`config.mk`:
```
export PLATFORM = ihp-sg13g2
export DESIGN_NAME = cnn_layer_sequencer
export DESIGN_NICKNAME = d
export VERILOG_FILES = /design/src/rtl/cnn_seq_pkg.sv /design/src/rtl/seq_watchdog.sv /design/src/rtl/cnn_layer_sequencer.sv
export SDC_FILE = /design/constraint.sdc
export NUM_CORES = 1
export LEC_CHECK = 0
export BUFFER_PORTS_ARGS = -buffer_cell sg13g2_buf_1
export CORE_ASPECT_RATIO = 0.7
export CORE_MARGIN = 20
export CORE_UTILIZATION = 56
export CTS_CLUSTER_SIZE = 5
export DETAILED_ROUTE_END_ITERATION = 16
export HOLD_SLACK_MARGIN = 0.03
export PLACE_DENSITY = 0.88
export SYNTH_ARGS = -nofsm -noshare
export SYNTH_HDL_FRONTEND = slang
export SYNTH_SLANG_ARGS = --single-unit
```
`constraint.sdc`:
```
create_clock -name clk -period 3.6 [get_ports clk]
set_clock_uncertainty 0.15 [all_clocks]
set_input_delay 0.36 -clock clk [delete_from_list [all_inputs] [get_ports clk]]
set_output_delay 0.36 -clock clk [all_outputs]
set_load 0.03 [all_outputs]
```
`src/rtl/cnn_seq_pkg.sv`:
```
// Shared definitions for the CNN layer sequencer and its helpers.
package cnn_seq_pkg;

    localparam int DEF_ADDR_W = 32;
    localparam int DEF_DATA_W = 16;

    // Ping-pong feature-map bank indices
    localparam logic BANK0 = 1'b0;
    localparam logic BANK1 = 1'b1;

    typedef enum logic [2:0] {
        ST_IDLE,
        ST_LOAD,
        ST_RUN,
        ST_GAP,
        ST_DONE,
        ST_ERR
    } seq_state_e;

endpackage

```
`src/rtl/seq_watchdog.sv`:
```
// Clearable saturating up-counter; expired_o marks the LIMIT-th counted cycle.
module seq_watchdog #(
    parameter int LIMIT = 1048576
) (
    input  logic clk,
    input  logic rst_n,
    input  logic clr_i,
    input  logic inc_i,
    output logic expired_o
);

    localparam int CNT_W = $clog2(LIMIT + 1);

    logic [CNT_W-1:0] cnt_q;

    // Count while enabled, hold at LIMIT, clear on request
    always_ff @(posedge clk or negedge rst_n) begin
        if (!rst_n) begin
            cnt_q <= '0;
        end else if (clr_i) begin
            cnt_q <= '0;
        end else if (inc_i && (cnt_q != CNT_W'(LIMIT))) begin
            cnt_q <= cnt_q + 1'b1;
        end
    end

    assign expired_o = inc_i && (cnt_q >= CNT_W'(LIMIT - 1));

endmodule

```
`src/rtl/cnn_layer_sequencer.sv`:
```
// Steps layer engines through en/fin handshakes over a ping-pong buffer.
module cnn_layer_sequencer
    import cnn_seq_pkg::*;
#(
    parameter int NUM_LAYERS  = 2,
    parameter int ADDR_W      = DEF_ADDR_W,
    parameter int DATA_W      = DEF_DATA_W,
    parameter int GAP_CYCLES  = 8,
    parameter int TIMEOUT_CYC = 1048576
) (
    input  logic                         clk,
    input  logic                         rst_n,
    input  logic                         start,
    input  logic                         abort,
    input  logic                         host_we,
    input  logic [ADDR_W-1:0]            host_addr,
    input  logic [DATA_W-1:0]            host_din,
    input  logic                         load_done,
    output logic [NUM_LAYERS-1:0]        layer_en,
    input  logic [NUM_LAYERS-1:0]        layer_fin,
    input  logic [NUM_LAYERS-1:0]        layer_wr_en,
    input  logic [NUM_LAYERS*ADDR_W-1:0] layer_wr_addr,
    input  logic [NUM_LAYERS*DATA_W-1:0] layer_wr_data,
    output logic                         bank0_we,
    output logic [ADDR_W-1:0]            bank0_addr,
    output logic [DATA_W-1:0]            bank0_din,
    output logic                         bank1_we,
    output logic [ADDR_W-1:0]            bank1_addr,
    output logic [DATA_W-1:0]            bank1_din,
    output logic                         rd_bank_sel,
    output logic                         busy,
    output logic                         frame_done,
    output logic                         err_timeout,
    output logic                         err_wr_drop
);

    localparam int LIDX_W = $clog2(NUM_LAYERS) + 1;
    localparam int GAP_W  = $clog2(GAP_CYCLES + 1);

    seq_state_e              state_q, state_d;
    logic [LIDX_W-1:0]       idx_q, idx_d;
    logic [GAP_W-1:0]        gap_q, gap_d;
    logic                    fin_prev_q, fin_prev_d;
    logic [NUM_LAYERS-1:0]   en_q, en_d;
    logic                    b0_we_q, b0_we_d, b1_we_q, b1_we_d;
    logic [ADDR_W-1:0]       b0_addr_q, b0_addr_d, b1_addr_q, b1_addr_d;
    logic [DATA_W-1:0]       b0_din_q, b0_din_d, b1_din_q, b1_din_d;
    logic                    rd_sel_q, rd_sel_d, busy_q, busy_d, done_q, done_d;
    logic                    err_to_q, err_to_d, err_drop_q, err_drop_d;

    logic                    act_fin, act_we, wd_expired, wr_bank;
    logic [ADDR_W-1:0]       act_addr;
    logic [DATA_W-1:0]       act_data;

    seq_watchdog #(.LIMIT(TIMEOUT_CYC)) u_wd (
        .clk       (clk),
        .rst_n     (rst_n),
        .clr_i     (state_q != ST_RUN),
        .inc_i     (state_q == ST_RUN),
        .expired_o (wd_expired)
    );

    // Pick out the active engine's fin and write port
    always_comb begin
        act_fin  = 1'b0;
        act_we   = 1'b0;
        act_addr = '0;
        act_data = '0;
        for (int i = 0; i < NUM_LAYERS; i++) begin
            if (idx_q == LIDX_W'(i)) begin
                act_fin  = layer_fin[i];
                act_we   = layer_wr_en[i];
                act_addr = layer_wr_addr[i*ADDR_W +: ADDR_W];
                act_data = layer_wr_data[i*DATA_W +: DATA_W];
            end
        end
    end

    // Odd layers read bank 1 and so write bank 0, and vice versa
    assign wr_bank = idx_q[0] ? BANK0 : BANK1;

    // Next-state, bank-write routing and registered output decode
    always_comb begin
        state_d    = state_q;
        idx_d      = idx_q;
        gap_d      = gap_q;
        // Outside RUN the previous-fin is forced high, so a fin already
        // high on RUN entry needs a fresh rising edge to count.
        fin_prev_d = (state_q == ST_RUN) ? act_fin : 1'b1;
        err_to_d   = err_to_q;
        err_drop_d = err_drop_q;
        b0_we_d    = 1'b0;
        b0_addr_d  = b0_addr_q;
        b0_din_d   = b0_din_q;
        b1_we_d    = 1'b0;
        b1_addr_d  = b1_addr_q;
        b1_din_d   = b1_din_q;

        if (abort) begin
            state_d = ST_IDLE;
            idx_d   = '0;
            gap_d   = '0;
        end else begin
            if (host_we && (state_q != ST_LOAD)) err_drop_d = 1'b1;
            case (state_q)
                ST_IDLE: if (start) begin
                    state_d    = ST_LOAD;
                    err_to_d   = 1'b0;
                    err_drop_d = host_we;
                end
                ST_LOAD: begin
                    if (host_we) begin
                        b0_we_d   = 1'b1;
                        b0_addr_d = host_addr;
                        b0_din_d  = host_din;
                    end
                    if (load_done) begin
                        state_d = ST_RUN;
                        idx_d   = '0;
                    end
                end
                ST_RUN: begin
                    if (act_we) begin
                        if (wr_bank == BANK1) begin
                            b1_we_d   = 1'b1;
                            b1_addr_d = act_addr;
                            b1_din_d  = act_data;
                        end else begin
                            b0_we_d   = 1'b1;
                            b0_addr_d = act_addr;
                            b0_din_d  = act_data;
                        end
                    end
                    if (act_fin && !fin_prev_q) begin
                        state_d = ST_GAP;
                        gap_d   = '0;
                    end else if (wd_expired) begin
                        state_d  = ST_ERR;
                        err_to_d = 1'b1;
                    end
                end
                ST_GAP: begin
                    if (gap_q == GAP_W'(GAP_CYCLES - 1)) begin
                        gap_d = '0;
                        if (idx_q == LIDX_W'(NUM_LAYERS - 1)) begin
                            state_d = ST_DONE;
                        end else begin
                            idx_d   = idx_q + 1'b1;
                            state_d = ST_RUN;
                        end
                    end else begin
                        gap_d = gap_q + 1'b1;
                    end
                end
                ST_DONE: begin
                    state_d = ST_IDLE;
                    idx_d   = '0;
                end
                default: ;
            endcase
        end

        for (int i = 0; i < NUM_LAYERS; i++) begin
            en_d[i] = (state_d == ST_RUN) && (idx_d == LIDX_W'(i));
        end
        rd_sel_d = (state_d == ST_RUN) && idx_d[0];
        busy_d   = (state_d != ST_IDLE);
        done_d   = (state_d == ST_DONE);
    end

    // State and output registers
    always_ff @(posedge clk or negedge rst_n) begin
        if (!rst_n) begin
            state_q    <= ST_IDLE;
            idx_q      <= '0;
            gap_q      <= '0;
            fin_prev_q <= 1'b1;
            en_q       <= '0;
            b0_we_q    <= 1'b0;
            b0_addr_q  <= '0;
            b0_din_q   <= '0;
            b1_we_q    <= 1'b0;
            b1_addr_q  <= '0;
            b1_din_q   <= '0;
            rd_sel_q   <= 1'b0;
            busy_q     <= 1'b0;
            done_q     <= 1'b0;
            err_to_q   <= 1'b0;
            err_drop_q <= 1'b0;
        end else begin
            state_q    <= state_d;
            idx_q      <= idx_d;
            gap_q      <= gap_d;
            fin_prev_q <= fin_prev_d;
            en_q       <= en_d;
            b0_we_q    <= b0_we_d;
            b0_addr_q  <= b0_addr_d;
            b0_din_q   <= b0_din_d;
            b1_we_q    <= b1_we_d;
            b1_addr_q  <= b1_addr_d;
            b1_din_q   <= b1_din_d;
            rd_sel_q   <= rd_sel_d;
            busy_q     <= busy_d;
            done_q     <= done_d;
            err_to_q   <= err_to_d;
            err_drop_q <= err_drop_d;
        end
    end

    assign layer_en    = en_q;
    assign bank0_we    = b0_we_q;
    assign bank0_addr  = b0_addr_q;
    assign bank0_din   = b0_din_q;
    assign bank1_we    = b1_we_q;
    assign bank1_addr  = b1_addr_q;
    assign bank1_din   = b1_din_q;
    assign rd_bank_sel = rd_sel_q;
    assign busy        = busy_q;
    assign frame_done  = done_q;
    assign err_timeout = err_to_q;
    assign err_wr_drop = err_drop_q;

endmodule

```
# Word level (Yosys, flattened, before mapping)
# Cells that the tools add are included.
totals:
  ram_bits: 0
  memories: 0
  latch_bits: 0
  register_bits: 136
  mem_bits_ro: 0
  output_inout_bits: 105
  elab_cells: 114
op_classes:
  n_bitwise: 2
  order_cmp: 1
  n_div: 0
  n_addsub: 3
  mux: 52
  shift: 0
  reduce_logical: 20
  n_mul: 0
  n_eq_ne: 19
ops:
  columns: ["operator", "count"]
  rows:
  - ["2-to-1 mux 32 bit", 5]
  - ["2-to-1 mux 16 bit", 5]
  - ["case mux 32 bit (2 select lines)", 1]
  - ["2-to-1 mux 21 bit", 2]
  - ["case mux 16 bit (2 select lines)", 1]
  - ["adder 21 x 1 -> 21 bit (second input constant)", 1]
  - [">= comparator 21 x 20 -> 1 bit (second input constant)", 1]
  - ["2-to-1 mux 3 bit", 7]
  - ["inequality test 21 bit (second input constant)", 1]
  - ["2-to-1 mux 1 bit", 19]
  - ["case mux 3 bit (5 select lines)", 1]
  - ["2-to-1 mux 4 bit", 3]
  - ["inequality test 2 bit (second input constant)", 6]
  - ["AND reduction 5 bit", 2]
  - ["== test 3 x 2 -> 1 bit (second input constant)", 3]
  - ["2-to-1 mux 2 bit", 4]
  - ["case mux 4 bit (2 select lines)", 1]
  - ["logical AND 1 bit", 7]
  - ["== test 3 bit (second input constant)", 2]
  - ["case mux 2 bit (3 select lines)", 1]
  - ["nonzero test 2 bit", 3]
  - ["nonzero test 3 bit", 2]
  - ["adder 4 x 1 -> 4 bit (second input constant)", 1]
  - ["== test 2 x 1 -> 1 bit (second input constant)", 2]
  - ["13 further kinds", 16]

# Depth between registers and ports, before layout
# Gate-level depths: netlist of run 1.
logic_depth:
  ltp_word: 9
  mapped_depth: 9
  depth_no_buf: 6

# Modules after synthesis
# A second synthesis of run 1 with hierarchy kept.
unflattened:
  cells_unflattened: 640
  area_unflattened_um2: 12581.0
modules_own_cells:
  columns: ["module", "n_inst", "seq_area_each_um2", "area_per_inst_um2", "cells_per_inst"]
  rows:
  - ["cnn_layer_sequencer", 1, 5633.7, 10677.7, 533]
  - ["seq_watchdog", 1, 1028.8, 1903.3, 107]

# Least setup slack after synthesis of run 1
# OpenSTA, ideal clock, no wires.
synth_timing:
  path_type: "input to register"
  startpoint: "input abort"
  endpoint: "register b0_addr_q[0] (netlist: bank0_addr[0])"
  setup_ps: 122
  cell_stages: 7
  t_required_ps: 3328
  arrival_ps: 1114
  path_slack_ps: 2213
  cell_sequence: "buf_1 > nor2_1 > o21ai_1 > buf_1 > buf_4 > buf_2 > mux2_1"
synth_via:
  elab_chain_cells: 2
synth_lines:
  columns: ["element", "line", "text"]
  rows:
  - ["start, declared", "cnn_layer_sequencer.sv:14", "input logic abort,"]
  - ["NOT 1 bit (no source line)", null, null]
  - ["AND reduction 5 bit (no source line)", null, null]
  - ["end signal, assigned", "cnn_layer_sequencer.sv:197", "b0_addr_q <= b0_addr_d;"]
  - ["end, declared", "cnn_layer_sequencer.sv:46", "logic [ADDR_W-1:0] b0_addr_q, b0_addr_d, b1_addr_q, b1_addr_d;"]
# Every way passes these cells.
# A chain may end at the register's enable or synchronous reset.

# Final worst setup path of run 1
layout_timing:
  startpoint: "register state_q[0]"
  endpoint: "register b1_din_q[7] (netlist: bank1_din[7])"
layout_via:
  elab_chain_cells: 2
layout_lines:
  columns: ["element", "line", "text"]
  rows:
  - ["start, declared", "cnn_layer_sequencer.sv:40", "seq_state_e state_q, state_d;"]
  - ["start signal, assigned", "cnn_layer_sequencer.sv:191", "state_q <= state_d;"]
  - ["== test 3 x 2 -> 1 bit", "cnn_layer_sequencer.sv:105", "case (state_q)"]
  - ["AND reduction 4 bit (no source line)", null, null]
  - ["end signal, assigned", "cnn_layer_sequencer.sv:201", "b1_din_q <= b1_din_d;"]
  - ["end, declared", "cnn_layer_sequencer.sv:47", "logic [DATA_W-1:0] b0_din_q, b0_din_d, b1_din_q, b1_din_d;"]
# Every way passes these cells.

==> impl.org, run 1 <==
** Route
- Once detail routing completed, the nets flagged for antenna violations numbered 0.
- Total DRC errors in the routed layout :: 0
- For this run, the detailed router's first-pass iteration total came to 4.
- Wire length reported by the detailed router :: 32000 um
- Detailed-route wire length per cell :: 30.1 um
- Post-detailed-route via-to-cell ratio :: 6.15
- Summing over every cut layer, the via total after detailed routing is 6534.
- Violation count after the first detailed-routing iteration :: 421

** Timing
- Unrepaired setup endpoints after global routing :: false
- The max-slew violation total from the final report is 0.
- Post-route clock period utilization :: 57.1%
- Headroom to the max-slew limit came out at 78.1%.
- Number of hold violations in the final report :: 0
- Worst slack on hold paths :: 107 ps
- Setup violations remaining at the end of the flow were counted as 0.
- TNS Setup :: 0 ps
- For the pin with the worst max-slew slack, the measured transition is 549 ps.
- Setup slack on the critical path of the routed design comes to 1550 ps.
- The number of max-fanout violations in the final report came to 1.
- For this run, the top clock speed supported by timing is 0.487 GHz.
- The worst path needs 2050 ps of the cycle, external delays included.

** Synthesis
- Synthesized cell area :: 0.0126 mm2
- Number of storage elements in the synthesis netlist :: 136
- After synthesis, the netlist uses 29 different library cells.
- Summing the sequential cell areas from Yosys gives 52.8% of the chip area.
- Cells after synthesis :: 717
- For this run, the leading register cell type out of synthesis is sg13g2_dfrbpq_1.
- For this run, the number of Yosys warnings is 1.
- Number of nets produced by synthesis :: 871
- Synth Area per Inst :: 17.6 um2

** Global route
- Entering global routing, the biggest net connects 17 pins.
- Number of global-route vias before repair :: 6779
- Total global routing overflow :: 0
- Antenna violations before repair :: 0
- The first global-routing pass estimated 47700 um of wire.
- Global routing used 11.6% of the available tracks.

** Flow run
- Across the run, the number of max-cap violations was 0.

** Clocking
- Clock slew at the register clock pins of the worst setup and hold paths :: 20 ps
- In this run the clock root is driven by a sg13g2_buf_8.
- In this run, post-CTS repair resized a total of 0 instances.
- H-tree Lvls :: 5
- The clock reaches the later pin of the worst-skew pair after 370 ps.
- Post-CTS timing repair inserted 0 buffers for setup.
- Counting along the longest clock path gives a buffer depth of 3.
- Total CTS buffers :: 49
- CTS Sinks :: 136
- TritonCTS built the clock tree.
- In this run, post-CTS hold repair placed 0 buffers.

** Setup path
- Data arrival, critical path :: 2120 ps
- STA puts the critical path data required time at 3670 ps.
- The worst setup path is of the reg -> reg kind.
- Slack of the worst reg-to-reg path :: 1550 ps
- Endpoint of the lowest-slack register-to-register path :: bank1_din[7]$_DFFE_PN0P_
- In this run the critical register-to-register path is launched from state_q[0]$_DFF_PN0_.
- Largest fanout on the critical path :: 8
- Depth of the worst register-to-register path :: 8
- Category of the worst setup path capture point :: flop
- Startpoint type of the worst setup path :: flop

** Placement
- Routability congestion estimate from global placement :: 0.615
- Summed over all nets, the half-perimeter wirelength after detailed placement is 24900 um.
- Worst Setup Slack post-DPL :: 1600 ps
- During placement, the flow inserted port buffers numbering 258.
- Post-Place Cell Area :: 0.0146 mm2

** Floorplan
- In this run the standard cell core region covers 0.0217 mm2.
- The floorplan has 32 rows.
- The flow inserted 0 tap cells.
- Die area :: 0.0363 mm2
- In this run the horizontal extent of the chip is 219 um.
- 259 I/O pins were placed.
- The die is 166 um tall.
- Effective utilization at floorplan :: 58.2%

** Layout
- At the end of the flow, the number of nets in the layout was 1210.
- Commonest cells after routing, fill and taps aside :: sg13g2_buf_1, sg13g2_nand2_1, sg13g2_dfrbpq_1
- # diodes :: 0
- Fill cells in the final layout number 890.
- Leaving out fill and tap cells, the most frequent cell in the layout is sg13g2_buf_1.
- Proportion of layout cells with a drive suffix above 1 :: 4.90%
- Fin area :: 0.0162 mm2
- From synthesis to final layout, the design area changed by 28.4%.

** Power and ir drop
- Per report_power, the clock group accounts for 31.1% of the total.
- Combinational logic is responsible for 21.1% of the overall power.
- Summed over all cells, the static leakage comes to 468 nW.
- Net switching is 26.6% of the power.
- Internal Pwr Total :: 4.44 mW
- Overall Power :: 6.04 mW
- Net switching power :: 1.61 mW
- Areal power density over the cells :: 373 mW/mm2
- Peak supply drop :: 0.00797 V
- The share of total power dissipated in sequential elements is 47.8%.

** Outcome
- Violations in the final reports :: max-fanout violations
- Outcome :: finished with violations

** Hold path
- The worst hold path terminates at gap_q[0]$_DFFE_PN0P_.
- The startpoint identified for the worst hold timing path is abort.
- Kind of path behind the tightest hold check :: in -> reg
- Cells on Worst Hold Path :: 2
cells in the mapped netlist, types with 2 or more instances:
cell             count  area, um2
sg13g2_a21o_1        4       50.8
sg13g2_a21oi_1       8       72.6
sg13g2_a221oi_1      2       29.0
sg13g2_a22oi_1       3       32.5
sg13g2_and2_1       11       99.8
sg13g2_and3_1        6       76.2
sg13g2_buf_1        38        276
sg13g2_buf_2        12        109
sg13g2_buf_8         2       47.2
sg13g2_dfrbpq_1    136       6660
sg13g2_inv_1        11       59.9
sg13g2_mux2_1       98       1780
sg13g2_nand2_1     157       1140
sg13g2_nand2b_1      4       36.3
sg13g2_nand3_1      16        145
sg13g2_nand3b_1      2       25.4
sg13g2_nand4_1      13        142
sg13g2_nor2_1       40        290
sg13g2_nor2b_1       7       63.5
sg13g2_nor3_1        3       27.2
sg13g2_nor4_1        7       76.2
sg13g2_o21ai_1     107        971
sg13g2_or2_1         4       36.3
sg13g2_or3_1         2       25.4
sg13g2_xnor2_1       6       87.1
sg13g2_xor2_1       15        218
flip-flops by register name, summed over array words and instances (netlist names), 2 cells and up:
name,flops
bank0_addr,32
bank1_addr,32
u_wd.cnt_q,21
bank0_din,16
bank1_din,16
gap_q,4
state_q,3
idx_q,2
layer_en,2
critical path, stage by stage (launching register included):
cell and delay [ps]:
sg13g2_dfrbpq_1 210, sg13g2_buf_1 140, sg13g2_nor2_1 160, sg13g2_and2_1 150, sg13g2_nand4_1 430, sg13g2_buf_1 210
sg13g2_buf_1 150, sg13g2_buf_1 160, sg13g2_o21ai_1 150
routing by layer:
layer	wire length (um)	vias up	track usage, %
Metal3	14900	209	18.7
Metal4	1360	2	0.354
Metal2	15700	3093	28.5
Metal5	6	-	0
Metal1	-	3230	-
through the flow:
step / util, % / instances
after floorplan: - / 717
after global placement: 67.6 / 1005
after detailed placement: 67.6 / 1005
after CTS: 74.8 / 1062
after global routing: 74.8 / 1062
final: 74.8 / 1062
logic make-up (layout without fill, tap and decap cells):
group,Yosys count,after routing,share of synthesized area [%]
AO/OA/AOI/OAI,124,124,9.16
XOR/XNOR,21,21,2.42
buffers and inverters,65,410,4.07
flip-flops,136,136,52.8
multiplexers,98,98,14.1
AND/OR/NAND/NOR,273,273,17.4
power by group through the flow:
stage	clock (mW)	sequential (mW)	combinational, mW
floorplan	0	3.30	0.354
global placement	0	2.88	1.24
detailed placement	0	2.89	1.27
CTS	1.89	2.89	1.28
global route	1.96	2.92	1.36
finish	1.88	2.89	1.28
worst max-delay path by stage:
stage / endpoint / startpoint / slack (ps) / cells past startpoint
floorplan: bank0_addr[0]$_DFFE_PN0P_ / abort / 2210 / 7
global placement: bank0_din[0]$_DFFE_PN0P_ / host_we / 1660 / 7
detailed placement: bank1_addr[5]$_DFFE_PN0P_ / state_q[0]$_DFF_PN0_ / 1600 / 9
CTS: bank1_din[7]$_DFFE_PN0P_ / state_q[0]$_DFF_PN0_ / 1580 / 8
global route: bank1_addr[5]$_DFFE_PN0P_ / state_q[0]$_DFF_PN0_ / 1390 / 9
finish: bank1_din[7]$_DFFE_PN0P_ / state_q[0]$_DFF_PN0_ / 1550 / 8
cell type report:
type / count / area (um2) / area share, %
clock buffers: 49 / 1500 / 9.29
clock inverters: 8 / 43.5 / 0.269
flip-flops and latches: 136 / 6660 / 41.1
multi-input cells: 516 / 5440 / 33.6
inverters: 12 / 67.1 / 0.415
repair buffers: 341 / 2480 / 15.3
(Power assumes the default switching activity.)
==> run 2, diff against run 1 <==
Settings changed: CORE_UTILIZATION 56 to 52, PLACE_DENSITY 0.88 to 0.83.
Clock period 3.6 ns to 2 ns, I/O delays scaled along.
==> run 2 against run 1 <==
  * The flow still finishes with violations (max-fanout violations)
  * Die area grew 6.0%
  * Clock-buffer cell count is the same
  * Sequential power grew 81%
  * Highest routed layer unchanged
  * Hold slack lost 53 ps
  * Combinational power grew 100%
  * Routed wire length grew 33%
  * Clock power grew 84%
  * Core utilization grew 5.8 points
  * Sequential share of layout area shrank 5.4 points
  * Register-to-register slack lost 1500 ps
  * Power grew 86%
  * Setup slack lost 1500 ps
==> impl.org, run 2 (same netlist as run 1, synthesis figures left out) <==
** Outcome
- Outcome :: finished with violations
- The final reports fail on max-fanout violations.

** Layout
- The final layout net count was 1367 (+13%).
- Relative to the synthesized area, the layout overhead comes to 48.0%.
- Proportion of layout cells with a drive suffix above 1 :: 5.25% (+0.35 points)
- The library cell used most frequently in the layout, excluding fill and tap cells, is sg13g2_buf_1.
- # diodes :: 0 (unchanged)
- Core occupancy in the finished layout :: 80.5% (+5.8 points)
- The number of inserted filler cells in the final layout came to 749 (-16%).
- Commonest cells after routing, fill and taps aside :: sg13g2_buf_1, sg13g2_nand2_1, sg13g2_dlygate4sd3_1

** Route
- First-pass iteration count of the detailed router :: 5 (+1)
- Total DRC errors in the routed layout :: 0 (unchanged)
- The number of violations reported at the end of detailed-routing iteration 0 came to 615 (+46%).
- The wire length reported by the detailed router was 42600 um (+33%).
- Residual antenna-violating net count after detailed routing :: 0 (unchanged)
- Metal2 WL :: 21200 um (+35%)
- Post-detailed-route via-to-cell ratio :: 6.51 (+5.9%)
- Total number of vias :: 7940 (+22%)
- The wire length on Metal4 is 4700 um (+250%).
- Detailed-route wire length per cell :: 34.9 um (+16%)
- Metal3 wire length :: 16700 um (+12%)

** Setup path
- STA classifies the critical path endpoint as a flop.
- Data arrival, critical path :: 2020 ps (-100 ps)
- Standard cell with the maximum stage delay on the critical path :: sg13g2_dlygate4sd3_1
- The critical path is of the reg -> reg type.
- The critical-path maximum fanout came to 8 (unchanged).
- STA classifies the critical path startpoint as a flop.
- The critical path's largest stage delay is 380 ps (-50 ps).
- Data required time of the critical path :: 2080 ps (-1590 ps)
- Total buffers and inverters traversed by the critical path :: 4 (unchanged)
- Startpoint of the worst setup timing path :: idx_q[0]$_DFF_PN0_
- Cells along the critical path :: buf_4, buf_2, buf_2, mux2_1, dlygate4sd3_1, nand2_1, o21ai_1, mux2_1
- The startpoint identified for the worst register-to-register timing path is idx_q[0]$_DFF_PN0_.
- Among cell families on the critical path, the largest total delay comes from buffers and inverters.

** Clocking
- The clock net sink count was 136 (unchanged).
- Clock latency on the worst-skew pair :: 360 ps (about the same)
- CTS Root Cell :: sg13g2_buf_8
- The post-CTS setup buffer count was 0 (unchanged).
- The post-CTS clock slew at the launch and capture registers of the worst setup and hold paths came to 30 ps (about the same).
- Clock Path Buffers :: 3 (unchanged)
- Total CTS buffers :: 49 (unchanged)
- H-tree Lvls :: 5 (unchanged)
- TritonCTS built the clock tree.

** Power and ir drop
- The power per standard cell area came to 604 mW/mm2 (+62%).
- The overall power of the completed layout was 11.3 mW (+86%).
- Peak supply drop :: 0.00893 V (+12%)
- The leakage power summed over all cells is 482 nW (+3.1%).

** Timing
- Min Clock Period, post-route :: 1930 ps (-121 ps)
- The worst-case headroom to the max-slew limit came to 85.4% (+7.3 points).
- The worst-case hold slack is 53.7 ps (-53.3 ps).
- The number of endpoints failing setup at the final stage was 0 (unchanged).
- Post-route clock period utilization :: 96.7% (+40 points)
- Slew Limit Fails :: 0 (unchanged)
- The post-route setup TNS was 0 ps (unchanged).
- The slew at the pin with the worst max-slew slack was 367 ps (-182 ps).
- Unrepaired setup endpoints after global routing :: false
- The maximum achievable frequency came to 0.517 GHz (+6.3%).
- Number of hold violations in the final report :: 0 (unchanged)
- The number of max-fanout violations in the final report came to 1 (unchanged).

** Floorplan
- Die outline height :: 170 um (+2.9%)
- DIE WIDTH :: 226 um (+3.1%)
- The starting density of the core came to 54.4% (-3.8 points).
- Die area :: 0.0385 mm2 (+6.0%)
- Number of cell rows :: 33 (+3.1%)
- The number of tap instances was 0 (unchanged).
- Area of the core :: 0.0232 mm2 (+7.0%)
- Number of top-level pins :: 259 (unchanged)

** Placement
- The placer's final routability congestion estimate came to 0.613 (-0.37%).
- HPWL Detailed :: 25100 um (+0.57%)
- Count of port buffers added during placement :: 258 (unchanged)

** Global route
- Antenna violations before repair :: 0 (unchanged)
- The all-layer global routing usage was 14.3% (+2.8 points).
- First-pass GRT wire length :: 62000 um (+30%)
- Number of global-route vias before repair :: 7742 (+14%)
- The pin count of the biggest net entering global routing came to 17 (unchanged).
- Total global routing overflow :: 0 (unchanged)

** Flow run
- The count of maximum capacitance violations was 0 (unchanged).

** Hold path
- Startpoint of the most critical hold path :: host_we
- The tightest min-delay check is of the in -> reg type.
-- run 2: layer usage --
| metal | track usage (%) | part of all wire, % | up-vias |
|---|---|---|---|
| Metal4 | 3.26 | 11 | 10 |
| Metal5 | 0 | 0.087 | - |
| Metal2 | 37.2 | 50 | 3884 |
| Metal3 | 19.6 | 39 | 503 |
| Metal1 | - | - | 3543 |
-- run 2: worst min-delay path: stages --
cell,delay [ps]
sg13g2_buf_1,60
sg13g2_nor2b_1,80
sg13g2_o21ai_1,50
sg13g2_o21ai_1,50
sg13g2_a21o_1,80
-- run 2: worst paths after layout --
path,to,slack (ps),depth (start not counted)
min in group asynchronous,bank0_addr[5]$_DFFE_PN0P_,80,1
setup / recovery,bank0_din[7]$_DFFE_PN0P_,70,8
hold reg to reg,bank1_addr[8]$_DFFE_PN0P_,130,2
max in group asynchronous,bank0_addr[21]$_DFFE_PN0P_,1010,4
hold / removal,err_wr_drop$_DFFE_PN0N_,50,5
setup reg to reg,bank0_din[7]$_DFFE_PN0P_,70,8
-- run 2: layout make-up --
cell class              count  area [um2]  share of cell area, %
clock buffers              49        1500                   8.06
repair buffers            498        4950                   26.5
flip-flops and latches    136        6660                   35.7
clock inverters             8        43.5                  0.233
inverters                  12        67.1                  0.360
multi-input cells         516        5440                   29.1
-- run 2: power breakdown --
group / switching (mW) / total (mW) / internal (mW)
Combinational: 1.69 / 2.58 / 0.885
Clock: 1.07 / 3.45 / 2.38
Sequential: 0.352 / 5.23 / 4.88
Total: 3.12 / 11.3 / 8.15
-- run 2: through the flow --
step                area, um2  setup slack [ps]  std cells
floorplan               12600               646        717
global placement        14800               374       1018
detailed placement      14800               224       1019
CTS                     18700              15.9       1219
global route            18700              22.6       1219
finish                  18700              66.5       1219
-- run 2: what timing repair did --
action	in CTS	in global routing
hold buffers	143	0
endpoints found under the setup margin	0	21
resized for setup	0	4
hold endpoints to repair	96	0
==> run 3, diff against run 2 <==
Settings changed: ABC_AREA set to 1, CORE_UTILIZATION 52 to 51, CTS_CLUSTER_SIZE 5 to not set.
==> run 3 against run 2 <==
  * The flow still finishes with violations (max-fanout violations)
  * Final area is 3.8% lower
  * Sequential power is 3.8% lower
  * Die area is 4.5% lower
  * Critical endpoint is now bank1_addr[12]$_DFFE_PN0P_
==> impl.org, run 3 <==
** Clocking
- Total CTS buffers :: 49 (unchanged)
- Clock Path Buffers :: 3 (unchanged)
- CTS Sinks :: 136 (unchanged)
- The post-CTS clock slew at the launch and capture registers of the worst setup and hold paths came to 30 ps (about the same).
- The H-tree depth was 5 (unchanged).
- The tree is rooted in a sg13g2_buf_8.
- The clock insertion delay at the later pin of the skew report came to 370 ps (about the same).
- CTS tree :: done

** Layout
- The library cell used most frequently in the layout, excluding fill and tap cells, is sg13g2_buf_1.
- Commonest cells after routing, fill and taps aside :: sg13g2_buf_1, sg13g2_dlygate4sd3_1, sg13g2_dfrbpq_1
- The number of inserted filler cells in the final layout is 693 (-7.5%).
- Post-layout nets :: 1373 (+0.44%)
- Proportion of layout cells with a drive suffix above 1 :: 7.10% (+1.9 points)
- The area of combinational cells with multiple inputs came to 0.00443 mm2 (-18%).
- The area growth from synthesis to layout is 53.9%.
- The footprint of the flip-flops and latches came to 0.00666 mm2 (about the same).
- Fin area :: 0.0180 mm2 (-3.8%)
- The final antenna diode count is 0 (unchanged).
- Core occupancy in the finished layout :: 82.2% (+1.7 points)

** Power and ir drop
- The part of the power in the clock network came to 31.7% (+1.1 points).
- The switching power as a share of total power is 26.6% (-1.0 points).
- Internal Pwr Total :: 7.86 mW (-3.5%)
- The combinational power share is 21.3% (-1.6 points).
- The switching power was 2.85 mW (-8.4%).
- Peak supply drop :: 0.0108 V (+21%)
- Leakage :: 436 nW (-9.5%)
- Areal power density over the cells :: 597 mW/mm2 (-1.1%)
- The relative contribution of sequential cells to total power is 47.0% (+0.5 points).

** Floorplan
- The area inside the core boundary is 0.0218 mm2 (-5.8%).
- Number of top-level pins :: 259 (unchanged)
- Number of cell rows :: 32 (-3.0%)
- Effective utilization at floorplan :: 53.4% (-1.0 points)
- Count of inserted tapcells :: 0 (unchanged)
- Die area :: 0.0368 mm2 (-4.5%)
- Die outline height :: 167 um (-2.2%)
- DIE WIDTH :: 221 um (-2.4%)

** Global route
- Pin count of the biggest net entering global routing :: 17 (unchanged)
- Number of global-route vias before repair :: 7453 (-3.7%)
- The all-layer global routing usage is 14.1% (-0.29 points).
- The global routing usage on Metal3 came to 19.9% (+0.38 points).
- GR Layer Usage Metal4 :: 1.56% (-1.7 points)
- The leftover overflow at the end of global routing was 0 (unchanged).
- The Metal2 track utilization from global routing is 36.7% (-0.49 points).
- GRT Max-Usage Layer :: Metal2
- The number of antenna violations at the first check in global routing was 0 (unchanged).
- The first-pass GRT wire length is 58300 um (-6.0%).

** Outcome
- Violations in the final reports :: max-fanout violations
- Outcome :: finished with violations

** Synthesis
- Post-synth top area share :: 57.1% (+4.3 points)
- The largest total area in the synthesized netlist belongs to sg13g2_dfrbpq_1.
- The mean instance size in the synthesized netlist is 16.4 um2 (-6.6%).
- The sequential share of the synthesized area came to 57.1% (+4.3 points).
- Number of storage elements in the synthesis netlist :: 136 (unchanged)
- Top flip-flop cell by instance count after synthesis :: sg13g2_dfrbpq_1
- Most repeated cell in the gate-level netlist after synthesis :: sg13g2_dfrbpq_1
- Number of synthesis warnings :: 1 (unchanged)
- By area the synthesized netlist is led by sg13g2_dfrbpq_1, sg13g2_nor2_1, sg13g2_a21o_1.
- Cells after synthesis :: 710 (-0.98%)
- The number of nets produced by synthesis was 864 (-0.80%).
- The post-synthesis cell type count came to 28 (-3.4%).
- The synthesized cell area is 0.0117 mm2 (-7.5%).
- Top cells by instance count after synthesis :: sg13g2_dfrbpq_1, sg13g2_nor2_1, sg13g2_nand2_1, sg13g2_a21oi_1, sg13g2_o21ai_1

** Placement
- HPWL Detailed :: 23900 um (-4.8%)
- The total placed instance area came to 0.0139 mm2 (-5.9%).
- The placer's final routability congestion estimate is 0.624 (+1.8%).
- Count of port buffers added during placement :: 258 (unchanged)
- The setup slack after placement came to 39.7 ps (-184 ps).

** Route
- Detailed-route wire length per cell :: 32.2 um (-7.8%)
- The number of violations reported at the end of detailed-routing iteration 0 came to 712 (+16%).
- Wire length reported by the detailed router :: 39500 um (-7.3%)
- The count of TritonRoute iterations in the first routing pass came to 5 (unchanged).
- The number of routed nets with antenna violations is 0 (unchanged).
- Post-detailed-route via-to-cell ratio :: 6.37 (-2.3%)
- Total DRC errors in the routed layout :: 0 (unchanged)
- Total number of vias :: 7799 (-1.8%)

** Setup path
- The required time of the worst setup path is 2080 ps (about the same).
- Largest fanout on the critical path :: 8 (unchanged)
- Data arrival, critical path :: 2020 ps (about the same)
- The worst setup path is launched from a flop.
- The setup path with the least slack is of type reg -> reg.
- The worst setup path is captured at a flop.

** Timing
- The final worst-path cycle share came to 97.0% (+0.28 points).
- Slew Limit Fails :: 0 (unchanged)
- Unrepaired setup endpoints after global routing :: false
- Fin worst setup slack :: 60.9 ps (-5.57 ps)
- Worst Tran Pin Value :: 279 ps (-87.8 ps)
- Max Freq :: 0.516 GHz (-0.29%)
- TNS Setup :: 0 ps (unchanged)
- Endpoints failing setup :: 0 (unchanged)
- Min Clock Period, post-route :: 1940 ps (+5.57 ps)
- Max-fanout violation count :: 1 (unchanged)
- Worst max-slew margin expressed relative to the limit :: 88.9% (+3.5 points)
- Number of hold violations in the final report :: 0 (unchanged)

** Flow run
- The count of maximum capacitance violations is 0 (unchanged).

** Hold path
- Kind of path behind the tightest hold check :: in -> reg
## run 3: changes by cell type after synthesis, moves of 18 or more
| cell | previous run | this run |
|---|---|---|
| sg13g2_nand2_1 | 157 | 72 |
| sg13g2_o21ai_1 | 107 | 58 |
| sg13g2_a21oi_1 | 8 | 58 |
| sg13g2_inv_1 | 11 | 33 |
| sg13g2_nor2_1 | 40 | 133 |
| sg13g2_a22oi_1 | 3 | 50 |
| sg13g2_a21o_1 | 4 | 49 |
| sg13g2_mux2_1 | 98 | 1 |
| sg13g2_nor3_1 | 3 | 21 |
## run 3: timing repair
| action | in CTS | in global routing |
|---|---|---|
| hold endpoints to repair | 101 | 0 |
| endpoints found under the setup margin | 0 | 80 |
| hold buffers | 152 | 0 |
| setup buffers | 0 | 1 |
| gates resized for setup | 0 | 3 |
## run 3: area by class of cell
class                           count  share of cell area (%)
Clock inverter                      8                   0.243
Inverter                           38                    1.24
Clock buffer                       49                    8.38
Sequential cell                   136                    37.1
Timing Repair Buffer              506                    28.3
Multi-Input combinational cell    488                    24.7
## run 3: final timing paths
kind / to / start / slack (ps) / depth (start not counted)
setup / recovery: bank1_addr[12]$_DFFE_PN0P_ / idx_q[0]$_DFF_PN0_ / 60 / 6
hold / removal: bank1_addr[7]$_DFFE_PN0P_ / layer_wr_addr[7] / 50 / 3
setup reg to reg: bank1_addr[12]$_DFFE_PN0P_ / idx_q[0]$_DFF_PN0_ / 60 / 6
hold reg to reg: u_wd.cnt_q[20]$_DFFE_PN0P_ / u_wd.cnt_q[20]$_DFFE_PN0P_ / 130 / 1
max in group asynchronous: bank1_addr[21]$_DFFE_PN0P_ / rst_n / 690 / 5
min in group asynchronous: idx_q[1]$_DFF_PN0_ / rst_n / 370 / 2
## run 3: cell families after synthesis
| group | share of synthesized area, % |
|---|---|
| AO/OA/AOI/OAI | 19.3 |
| flip-flops | 57.1 |
| buffers and inverters | 4.98 |
| multiplexers | 0.156 |
| AND/OR/NAND/NOR | 18.5 |
## run 3: power groups by stage
stage / clock, mW / sequential [mW] / combinational, mW
floorplan: 0 / 5.71 / 0.491
global placement: 0 / 5.01 / 1.97
detailed placement: 0 / 5.02 / 2.01
CTS: 3.38 / 5.01 / 2.21
global route: 3.53 / 5.09 / 2.44
finish: 3.40 / 5.03 / 2.28
## run 3: metal layers
metal   part of all wire, %  vias to the layer above  wire (um)
Metal5                 0.26                        -        104
Metal4                   10                       13       3990
Metal3                   40                      546      15900
Metal2                   49                     3692      19400
Metal1                    -                     3548          -
## run 3: per-stage QoR
stage | cells | total power [mW] | hold slack, ps
after global placement | 1015 | 6.98 | 116
after floorplan | 710 | 6.21 | 102
after detailed placement | 1015 | 7.03 | 121
after global routing | 1225 | 11.1 | 32.6
after CTS | 1224 | 10.6 | 30.1
final | 1225 | 10.7 | 52.8
## run 3: worst max-delay path: stages (launching register included)
cell	delay (ps)
sg13g2_dfrbpq_1	240
sg13g2_nor2_1	230
sg13g2_buf_1	240
sg13g2_buf_1	230
sg13g2_a22oi_1	180
sg13g2_dlygate4sd3_1	440
sg13g2_o21ai_1	100
